$ cat src/rtl/tile_sched_controller.sv
// Weight-tile scheduler: preloads tile 0, prefetches tile N+1 into the shadow buffer while tile N streams,
// and emits a SWITCH_DLY-delayed buffer swap pulse. Define TILE_SCHED_PERF_CNT_EN to add the stall_cycles counter.
module tile_sched_controller #(
  parameter int TILE_W     = 8,
  parameter int PASS_W     = 8,
  parameter int SWITCH_DLY = 1
) (
  input  logic              clk,
  input  logic              rst,
  input  logic              start,
  input  logic [TILE_W-1:0] num_tiles,
  input  logic [PASS_W-1:0] if_passes,
  input  logic              w_done,
  input  logic              if_done,
  output logic              w_read,
  output logic              if_read,
  output logic              clr_w,
  output logic              clr_if,
  output logic              switch,
  output logic              ready,
  output logic              done,
  output logic [TILE_W-1:0] tile_idx
`ifdef TILE_SCHED_PERF_CNT_EN
  ,
  output logic [31:0]       stall_cycles
`endif
);

  typedef enum logic [2:0] {
    IDLE    = 3'd0,
    PRELOAD = 3'd1,
    SWAP    = 3'd2,
    STREAM  = 3'd3,
    DRAIN   = 3'd4,
    FINISH  = 3'd5
  } state_t;

  state_t              state;
  state_t              state_nxt;
  logic [TILE_W-1:0]   last_tile;
  logic [PASS_W-1:0]   pass_last;
  logic [PASS_W-1:0]   pass_cnt;
  logic                w_loaded;
  logic                has_next;
  logic                accept;
  logic                tile_inc;
  logic                pass_inc;
  logic                swap_req;
  logic [SWITCH_DLY-1:0] swap_req_p;

  // Only meaningful outside IDLE, where last_tile holds the latched job size.
  assign has_next = (tile_idx < last_tile);

  always_comb begin
    state_nxt = state;
    w_read    = 1'b0;
    if_read   = 1'b0;
    clr_w     = 1'b0;
    clr_if    = 1'b0;
    ready     = 1'b0;
    swap_req  = 1'b0;
    accept    = 1'b0;
    tile_inc  = 1'b0;
    pass_inc  = 1'b0;
    case (state)
      IDLE: begin
        ready = 1'b1;
        if (start && (num_tiles != '0)) begin
          accept    = 1'b1;
          clr_w     = 1'b1;
          state_nxt = PRELOAD;
        end
      end
      PRELOAD: begin
        w_read = 1'b1;
        if (w_done) state_nxt = SWAP;
      end
      SWAP: begin
        swap_req  = 1'b1;
        clr_if    = 1'b1;
        clr_w     = has_next;
        state_nxt = STREAM;
      end
      STREAM: begin
        if_read = 1'b1;
        w_read  = has_next && !w_loaded;
        if (if_done) begin
          if (pass_cnt < pass_last) begin
            pass_inc = 1'b1;
            clr_if   = 1'b1;
          end else if (!has_next) begin
            state_nxt = FINISH;
          end else if (w_loaded || w_done) begin
            tile_inc  = 1'b1;
            state_nxt = SWAP;
          end else begin
            state_nxt = DRAIN;
          end
        end
      end
      DRAIN: begin
        w_read = 1'b1;
        if (w_done) begin
          tile_inc  = 1'b1;
          state_nxt = SWAP;
        end
      end
      FINISH:  state_nxt = IDLE;
      default: state_nxt = IDLE;
    endcase
  end

  always_ff @(posedge clk) begin
    if (rst) begin
      state    <= IDLE;
      tile_idx <= '0;
      pass_cnt <= '0;
      w_loaded <= 1'b0;
      done     <= 1'b0;
    end else begin
      state <= state_nxt;
      done  <= (state == FINISH);
      if (accept)        tile_idx <= '0;
      else if (tile_inc) tile_idx <= tile_idx + TILE_W'(1);
      if (state == SWAP) pass_cnt <= '0;
      else if (pass_inc) pass_cnt <= pass_cnt + PASS_W'(1);
      if (state == SWAP)                      w_loaded <= 1'b0;
      else if ((state == STREAM) && w_done)   w_loaded <= 1'b1;
    end
  end

  // Job configuration; a pass count of zero behaves as a single pass.
  always_ff @(posedge clk) begin
    if (accept) begin
      last_tile <= num_tiles - TILE_W'(1);
      pass_last <= (if_passes == '0) ? '0 : (if_passes - PASS_W'(1));
    end
  end

  // ---- swap delay line: stage 0 .. SWITCH_DLY-1 ----
  always_ff @(posedge clk) begin
    if (rst) begin
      swap_req_p <= '0;
    end else begin
      swap_req_p[0] <= swap_req;
      for (int i = 1; i < SWITCH_DLY; i++) swap_req_p[i] <= swap_req_p[i-1];
    end
  end

  assign switch = swap_req_p[SWITCH_DLY-1];

`ifdef TILE_SCHED_PERF_CNT_EN
  function automatic logic [31:0] sat_inc32(input logic [31:0] v);
    return (v == 32'hFFFF_FFFF) ? v : (v + 32'd1);
  endfunction

  always_ff @(posedge clk) begin
    if (rst)                  stall_cycles <= '0;
    else if (accept)          stall_cycles <= '0;
    else if (state == DRAIN)  stall_cycles <= sat_inc32(stall_cycles);
  end
`endif

endmodule

$ cat config.mk
export PLATFORM = ihp-sg13g2
export DESIGN_NAME = tile_sched_controller
export DESIGN_NICKNAME = d
export VERILOG_FILES = /design/src/rtl/tile_sched_controller.sv
export SDC_FILE = /design/constraint.sdc
export NUM_CORES = 1
export LEC_CHECK = 0
export BUFFER_PORTS_ARGS = -buffer_cell sg13g2_buf_2
export CAP_MARGIN = 15
export CELL_PAD_IN_SITES_DETAIL_PLACEMENT = 0
export CELL_PAD_IN_SITES_GLOBAL_PLACEMENT = 1
export CORE_AREA = 24 24 133 126
export DETAILED_ROUTE_END_ITERATION = 10
export DIE_AREA = 0 0 157 150
export MAX_ROUTING_LAYER = Metal4
export PLACE_DENSITY = 0.71
export SYNTH_ARGS = -nofsm -noshare
export SYNTH_HDL_FRONTEND = slang
export SYNTH_SLANG_ARGS = --single-unit
$ cat constraint.sdc
create_clock -name clk -period 2.25 [get_ports clk]
set_input_delay 0 -clock clk [delete_from_list [all_inputs] [get_ports clk]]
set_output_delay 0 -clock clk [all_outputs]
set_load 0.05 [all_outputs]
# == Word level (Yosys, flattened, before mapping) ==
# Cells that the tools add are included.
# totals
regBits,38
in_bits,21
out_inout_bits,15
word_cells,59
# op_classes
add_sub_neg,4
magnitude_cmp,2
n_eq_ne,9
n_mux,24
reduce_logical,12
# op_table
operator,n
$mux 3,6
$add 8x1->8 const B,2
$lt 8x8->1,2
$sub 8x1->8 const B,2
$mux 1,13
$pmux 3 s4,1
$logic_not 8->1,1
$pmux 1 s2,4
$reduce_bool 8->1,1
$eq 3x2->1 const B,2
$eq 3x3->1 const B,2
$ne 2x2->1 const B,3
$reduce_or 2->1,3
$reduce_and 4->1,1
$eq 3x1->1 const B,1
$logic_and 1x1->1,3
$logic_not 3->1,1
$ne 2x1->1 const B,1
$logic_not 1->1,1
$logic_or 1x1->1,1

# == Longest topological paths before layout ==
# Gate-level depths: netlist of the first run.
# logic_depth
depth_word,6
mapped_depth,9
mapped_depth_nobuf,7

# == Worst setup path before layout of the first run ==
# Ideal clock, no wire load.
# synth_path
kind,reg-to-reg
from,register state[0]
to,register tile_idx[4]
setup_ps,122
t_arrival_ps,1368
required_time_ps,2128
path_slack_ps,760
path_stages_with_launch,9
path_buffers,1
period_less_slack_ps,1490
path_cell_list,dfrbpq_1 -> buf_8 -> and2_1 -> and2_1 -> nand2_1 -> nor2b_1 -> nand4_1 -> a21oi_1 -> mux2_1
# synth_via
elab_chain_len,3
word_cells_on_any_way,6
classes_between,2 x eq/ne; 2 x mux; 2 x reduce/logical
# synth_lines
element,line,text
from (decl),38,state_t state;
from (signal assigned),121,state <= state_nxt;
$logic_not 3->1,65,case (state)
$mux 1,65,
$reduce_or 2->1 (no source line),-,
to (signal assigned),124,else if (tile_inc) tile_idx <= tile_idx + TILE_W'(1);
to (decl),22,output logic [TILE_W-1:0] tile_idx
# Parallel ways exist; a longest one is shown, timed or not.
# A chain may end at the register's enable or synchronous reset.

# == Worst setup path after layout of the first run ==
# layout_path
from,input port num_tiles[0]
to,register pass_last[3]
# layout_via
elab_chain_len,4
# layout_lines
element,line,text
from (decl),11,"input logic [TILE_W-1:0] num_tiles,"
$reduce_bool 8->1,68,if (start && (num_tiles != '0)) begin
$logic_and 1x1->1,68,
$mux 1,68,
$mux 1,65,
to (signal assigned),136,pass_last <= (if_passes == '0) ? '0 : (if_passes - PASS_W'(1));
to (decl),41,logic [PASS_W-1:0] pass_last;
# Every way passes these cells.

==> summary by stage, run 1 <==
Run status
The flow ran to the end, and the final reports show no timing, DRC or antenna violations.

Worst setup path
Along the worst path, the maximum fanout reaches 8. STA classifies the critical path endpoint as a flop. The arrival time of the worst setup path is 1.95 ns.

The worst setup path is launched from an input pin. Data on the critical path is required at its endpoint by around 2.4 ns. The critical path class is in2reg.

Timing
Timing would allow up to 544.1 MHz. The max-fanout violation count is 0. The time the final worst path needs with I/O delays and setup is 1.838 ns. The final count of negative-setup-slack endpoints is 0. For the final routed database, the setup TNS stands at 0 ns.

After layout, the worst path uses 81.68% of the clock period. The tightest hold path in the finished design has a slack of ~0.018 ns. The post-route clock skew is 0.005620 ns. Setup repair after global routing left no endpoint under its margin. For the pin with the worst max-slew slack, the measured transition is 0.4484 ns. The number of pins exceeding their max-slew limit in the final report was 0. The number of endpoints with negative hold slack in the final report is 0.

The worst pin sits at a relative slew slack of 82.12%.

Yosys
The flop and latch count out of synthesis is 38. In the synthesized netlist the dominant register cell turns out to be sg13g2_dfrbpq_1. The largest total area in the synthesized netlist belongs to sg13g2_dfrbpq_1. Synthesis instantiated 34 different standard cells from the library. The share of the synthesized area in the top cell type is 44.36%. The average instance in the mapped netlist occupies 15.26 um^2. By area the synthesized netlist is led by sg13g2_dfrbpq_1 44%, sg13g2_o21ai_1 6.3%, sg13g2_nor2_1 4.0%. The number of standard cells after synthesis is 275. The total of warnings raised by yosys is 1. Sequential elements use between 40% and 50% of the synthesized area. The cell area that synthesis handed to floorplanning was roughly 4200 um^2.

Final layout
The share of final-layout standard cells stronger than drive strength 1 is 13.70%. The filler cell count in the final layout is 671. The count of inserted antenna diode cells is 0. The top cell types in the final layout, fill and taps aside, are 38 x sg13g2_dfrbpq_1, 38 x sg13g2_tiehi, 35 x sg13g2_buf_2.

The final net count is 386. The relative area change from synthesis to final layout is 18.76%.

Run
The max-capacitance violation count is 0.

Detailed routing
The first-pass detailed-route iteration total is 4. The detailed router finished its first iteration with 64 violations. The routed design has approximately 7700 um of wire. The number of remaining DRC errors is 0.

The detailed router put a total of ~3900 um of wire on Metal2. Wire segments on Metal4 add up to 39 um in the final route. After detailed routing, the average wire length per cell comes to 21.14 um. The detail route stage leaves a number of antenna-violating nets equal to 0. The via density per instance is between 5 and 6. The wire length on Metal3 is 3812 um. The final route contains 2018 vias.

Place
The HPWL after detailed placement is 6152 um. The placer's final routability congestion estimate is 0.5914. The count of buffers added on input and output ports is 35.

Power
Per report_power, the clock group accounts for 20.5% of the total. The analysis attributes to cell leakage a power of 0.3722 uW. Summed over all nets, the switching power comes to 294.1 uW. The sequential power share is 66.7%.

Across the VDD grid, the largest voltage drop is 0.002457 V. The internal portion of the total power is ~1200 uW. Per report_power, the combinational group accounts for 12.8% of the total. Of the total power, the share spent switching nets is 19.43%. In this run the power density over the cells is 303.6 nW/um^2.

Clock network
At the later pin of the worst-skew pair, clock insertion delay measures 0.23 ns. The cell sitting at the root of the clock tree is a sg13g2_buf_4. The longest clock path from root to sink contains 2 buffers. Once the clock tree was built, the resizer swapped 0 gates to a different size. The H-tree was split into 3 levels. Clock tree synthesis found a total of 38 sinks.

TritonCTS built the clock tree. Clock-pin slew was measured on the worst setup and hold paths at 0.04 ns. The total CTS buffers is 9.

Global route
The via count of the first global-routing pass is 2183. Global routing finished with a remaining overflow of 0. The largest net degree at the start of global routing is 9. The total global routing track utilization is a little under 7%. The first global-routing pass estimated 13200 um of wire.

The initial antenna violation count is 0.

Worst hold path
The min-delay analysis places its worst path in the category in2reg.

Die
The tap cell count is 0. The floorplan step set the die height to 150 um. The die outline area is 23550 um^2. The floorplan step defined a core boundary enclosing 10710 um^2. The die is 157 um wide. 36 I/O pins were placed. The initial utilization of the core area, before any placement, comes to 39.19%. Row generation in the floorplan step produced 26 rows.
-- cell type report --
cell class,count,area (um^2),share of cell area (%)
sequential,38,1862,37.35
multi-input combinational,210,2130,42.74
tie,38,275.8,5.533
timing repair buffer,50,471.7,9.465
clock inverter,2,10.89,0.2184
clock buffer,9,130.6,2.621
inverter,18,103.4,2.075
-- per-layer routing --
metal	up-vias	part of all wire [%]	track usage, %
Metal1	1131	-	-
Metal2	880	50	11.92
Metal3	7	49	8.447
Metal4	0	0.51	0
Metal5	-	0	-
-- final timing paths --
| path | to | from | slack, ns | cells after the start |
|---|---|---|---|---|
| hold reg to reg | last_tile[2] | last_tile[2] | 0.30 | 2 |
| hold / removal | pass_last[4] | if_passes[4] | 0.02 | 4 |
| setup / recovery | pass_last[3] | num_tiles[0] | 0.41 | 9 |
| setup reg to reg | tile_idx[3] | tile_idx[5] | 0.64 | 7 |
-- metrics by stage --
step | cell area (um^2) | util, % | setup slack (ns) | std cells | total power (uW)
after floorplan | 4465 | - | 0.7604 | 312 | 1155
after global placement | 4761 | 44.46 | 0.5628 | 349 | 1210
after detailed placement | 4761 | 44.46 | 0.5648 | 349 | 1211
after CTS | 4968 | 46.39 | 0.4292 | 364 | 1524
after global routing | 4984 | 46.54 | 0.2532 | 365 | 1588
final | 4984 | 46.54 | 0.4122 | 365 | 1513
-- critical path: stages --
cell and delay, ns:
sg13g2_dlygate4sd3_1 0.36, sg13g2_buf_2 0.10, sg13g2_nor4_2 0.18, sg13g2_nand2b_1 0.19, sg13g2_o21ai_1 0.34, sg13g2_nand3b_1 0.25, sg13g2_buf_1 0.19, sg13g2_buf_1 0.19
sg13g2_a21o_1 0.14
-- cell families after synthesis --
kind of cell | Yosys count | synth area share (%)
AND/OR/NAND/NOR | 130 | 29.10
AO/OA/AOI/OAI | 63 | 15.09
flip-flops | 38 | 44.36
buffers and inverters | 26 | 4.713
XOR/XNOR | 9 | 3.113
multiplexers | 8 | 3.459
other | 1 | 0.1729
-- cell usage after synthesis, types with 3 or more instances --
library cell,instances
sg13g2_dfrbpq_1,38
sg13g2_o21ai_1,29
sg13g2_nor2_1,23
sg13g2_nand2_1,20
sg13g2_a21oi_1,17
sg13g2_inv_1,17
sg13g2_nand2b_1,14
sg13g2_nor3_1,13
sg13g2_nor2b_1,11
sg13g2_a21o_1,9
sg13g2_and2_1,9
sg13g2_mux2_1,8
sg13g2_nand3_1,8
sg13g2_or3_1,7
sg13g2_xor2_1,6
sg13g2_nand4_1,5
sg13g2_nor4_1,5
sg13g2_a22oi_1,4
sg13g2_nand3b_1,4
sg13g2_a221oi_1,3
sg13g2_and4_1,3
sg13g2_buf_2,3
sg13g2_xnor2_1,3
-- power by group through the flow --
stage / combinational [uW] / clock (uW) / sequential (uW)
finish: 194 / 310 / 1010
global route: 221 / 352 / 1010
floorplan: 141 / 0 / 1010
detailed placement: 189 / 0 / 1020
CTS: 194 / 320 / 1010
global placement: 189 / 0 / 1020
-- timing repair --
item	CTS	global route
hold buffers	4	1
endpoints found under the hold margin	4	1
endpoints found under the setup margin	0	0
setup buffers	0	0
-- sequential cells by signal, summed over array words and instances, names as in the netlist --
| name | count |
|---|---|
| last_tile | 8 |
| w_loaded | 1 |
| done | 1 |
| pass_cnt | 8 |
| state | 3 |
| tile_idx | 8 |
| switch | 1 |
| pass_last | 8 |
No activity file was read; power rests on OpenSTA's default activity.
==> run 2, diff against run 1 <==
==> constraint.sdc (replaced) <==
create_clock -name clk -period 1.8 [get_ports clk]
set_input_delay 0 -clock clk [delete_from_list [all_inputs] [get_ports clk]]
set_output_delay 0 -clock clk [all_outputs]
set_load 0.05 [all_outputs]
==> summary by stage, run 2 (same netlist as run 1, synthesis figures left out) <==
Clock network
In this run, post-CTS repair resized a total of 0 instances. The total CTS buffers is 9. The insertion delay to the later sink of the worst-skew pair is roughly 0.23 ns. The maximum level of the CTS H-tree is 3.

The CTS tree is done. The root buffer cell is sg13g2_buf_4. The clock-pin slew reported for the worst setup and hold paths after clock tree synthesis is around 0.04 ns. The clock tree buffer depth is 2. The tree built by TritonCTS fans out to 38 sinks.

Worst setup path
The launching element type of the critical path is a flop. The arrival time of the worst setup path is 1.55 ns. The largest driver fanout on the critical path is 8. The critical path required time is about 1.8 ns. STA classifies the critical path endpoint as a primary output. The critical path class is reg2out.

Timing
For the final routed database, the setup TNS stands at 0 ns. Setup repair after global routing left no endpoint under its margin. The final count of negative-setup-slack endpoints is 0. The number of pins exceeding their max-slew limit in the final report came to 0.

The post-route clock skew is ~0.0057 ns. Setup slack on the critical path of the routed design comes to 0.2510 ns. The actual transition at the worst max-transition pin is 0.3364 ns. The number of endpoints with negative hold slack in the final report came to 0. The ratio of final minimum period to clock period is 86.05%. In this run the tightest slew margin relative to its limit is 86.58%. The time the final worst path needs with I/O delays and setup is 1.549 ns. The max-fanout violation count came to 0. The achievable frequency is 645.6 MHz.

Final layout
The relative area change from synthesis to final layout is 19.28%. In the layout the commonest cells are 38 x sg13g2_dfrbpq_1, 38 x sg13g2_tiehi, 35 x sg13g2_buf_2. The count of inserted antenna diode cells is 0. Cells fill 46.75% of the core in the end. The final standard cell area without fillers is between 5000 and 6000 um^2.

Fill cells in the final layout number slightly below 700. The final net count is 389. The share of final-layout standard cells stronger than drive strength 1 is 13.59%.

Place
At the placement stage, the worst setup path has a slack of 0.3219 ns. The total half-perimeter wirelength after legalization and detailed placement is 6161 um. The count of input and output buffers is 35. The placer's final routability congestion estimate is between 0.5 and 0.6.

In this run the cell area measured after placement is 4783 um^2.

Global route
After global routing the overflow that remains totals 0. The global-route wire length before repair is 12430 um. The initial antenna violation count is 0. The total global routing track utilization is 6.534%. The via count of the first global-routing pass came to 2101.

The largest net degree at the start of global routing is 9.

Worst hold path
The path class of the tightest hold or removal check is in2reg.

Die
The die extent in x is 157 um. The core region area is roughly 11000 um^2. The die outline area is 23550 um^2. The initial utilization of the core area, before any placement, comes to 39.19%. The placement row count is 26. The count of pins on the block boundary is 36. The tap cell count is 0.

The overall die height is 150 um.

Detailed routing
The sum of routed wire length over all layers is 7720 um. The detailed-route wire length per cell is 20.98 um. The number of design-rule violations left by the first detailed-router iteration is 112. The number of remaining DRC errors is 0.

The number of vias in the routed layout is 2043. The count of nets left with antenna violations once routing finished came out at 0. Using the TritonRoute via totals, the vias-per-cell ratio works out to roughly 5.6. The pre-antenna-repair detailed-routing pass consisted of 4 iterations.

Power
The combinational fraction of design power is 12.8%. The standby leakage power is about 0.37 uW. For this design the ratio of total power to cell area is about 380 nW/um^2.

The internal power of the cells totals roughly 1500 uW. The net switching power is 360.6 uW. The switching part of the total power is 19.13%.

Across the VDD grid, the largest voltage drop is 0.003647 V. The sequential power share is 67.1%. The share of total power dissipated in the clock network is 20.1%.

Run
The max-capacitance violation count is 0.

Run status
The run finished with clean final reports.
## run 2: changes by cell type in the layout (fill, tap and decap cells not counted)
cell | before | now
sg13g2_buf_1 | 10 | 13
## run 2: layout make-up
type	instances	area (um^2)	share of cell area (%)
Multi-Input combinational cell	210	2130	42.55
Timing Repair Buffer	53	493.5	9.859
Clock inverter	2	10.89	0.2175
Inverter	18	103.4	2.066
Clock buffer	9	130.6	2.610
Tie cell	38	275.8	5.509
Sequential cell	38	1862	37.19
## run 2: power by group through the flow
stage / clock network, uW / registers [uW] / logic [uW]
after floorplan: 0 / 1270 / 176
after global placement: 0 / 1280 / 232
after detailed placement: 0 / 1280 / 234
after CTS: 398 / 1270 / 239
after global routing: 434 / 1270 / 272
final: 380 / 1260 / 241
## run 2: critical path: stages, from the launching register on
cell and delay (ns):
sg13g2_dfrbpq_1 0.24, sg13g2_xor2_1 0.13, sg13g2_nor3_1 0.09, sg13g2_a221oi_1 0.10, sg13g2_o21ai_1 0.25, sg13g2_a21o_1 0.28
sg13g2_nand2_1 0.08, sg13g2_buf_2 0.15
## run 2: worst paths after layout
check	start	slack [ns]	cells past startpoint	to
worst min register to register	last_tile[0]	0.29	2	last_tile[0]
worst min-delay path	num_tiles[1]	0.02	3	last_tile[1]
worst max-delay path	pass_cnt[2]	0.25	7	clr_if
worst max register to register	tile_idx[5]	0.30	7	tile_idx[7]
## run 2: through the flow
| stage | hold WS (ns) | std cells | total power (uW) |
|---|---|---|---|
| after detailed placement | 0.1908 | 352 | 1514 |
| final | 0.02136 | 368 | 1885 |
| after global placement | 0.1907 | 352 | 1510 |
| after CTS | 0.0001608 | 366 | 1903 |
| after floorplan | 0.05585 | 312 | 1444 |
| after global routing | 0.008657 | 368 | 1978 |
## run 2: what timing repair did
| item | 4_1_cts | 5_1_grt |
|---|---|---|
| setup buffers | 0 | 0 |
| hold buffers | 3 | 2 |
| endpoints found under the hold margin | 3 | 2 |
## run 2: routing by layer
layer	vias up	global-route usage [%]	routed length (um)
Metal1	1133	-	-
Metal2	887	10.80	3947
Metal3	23	8.280	3683
Metal4	0	0	89
Metal5	-	-	0
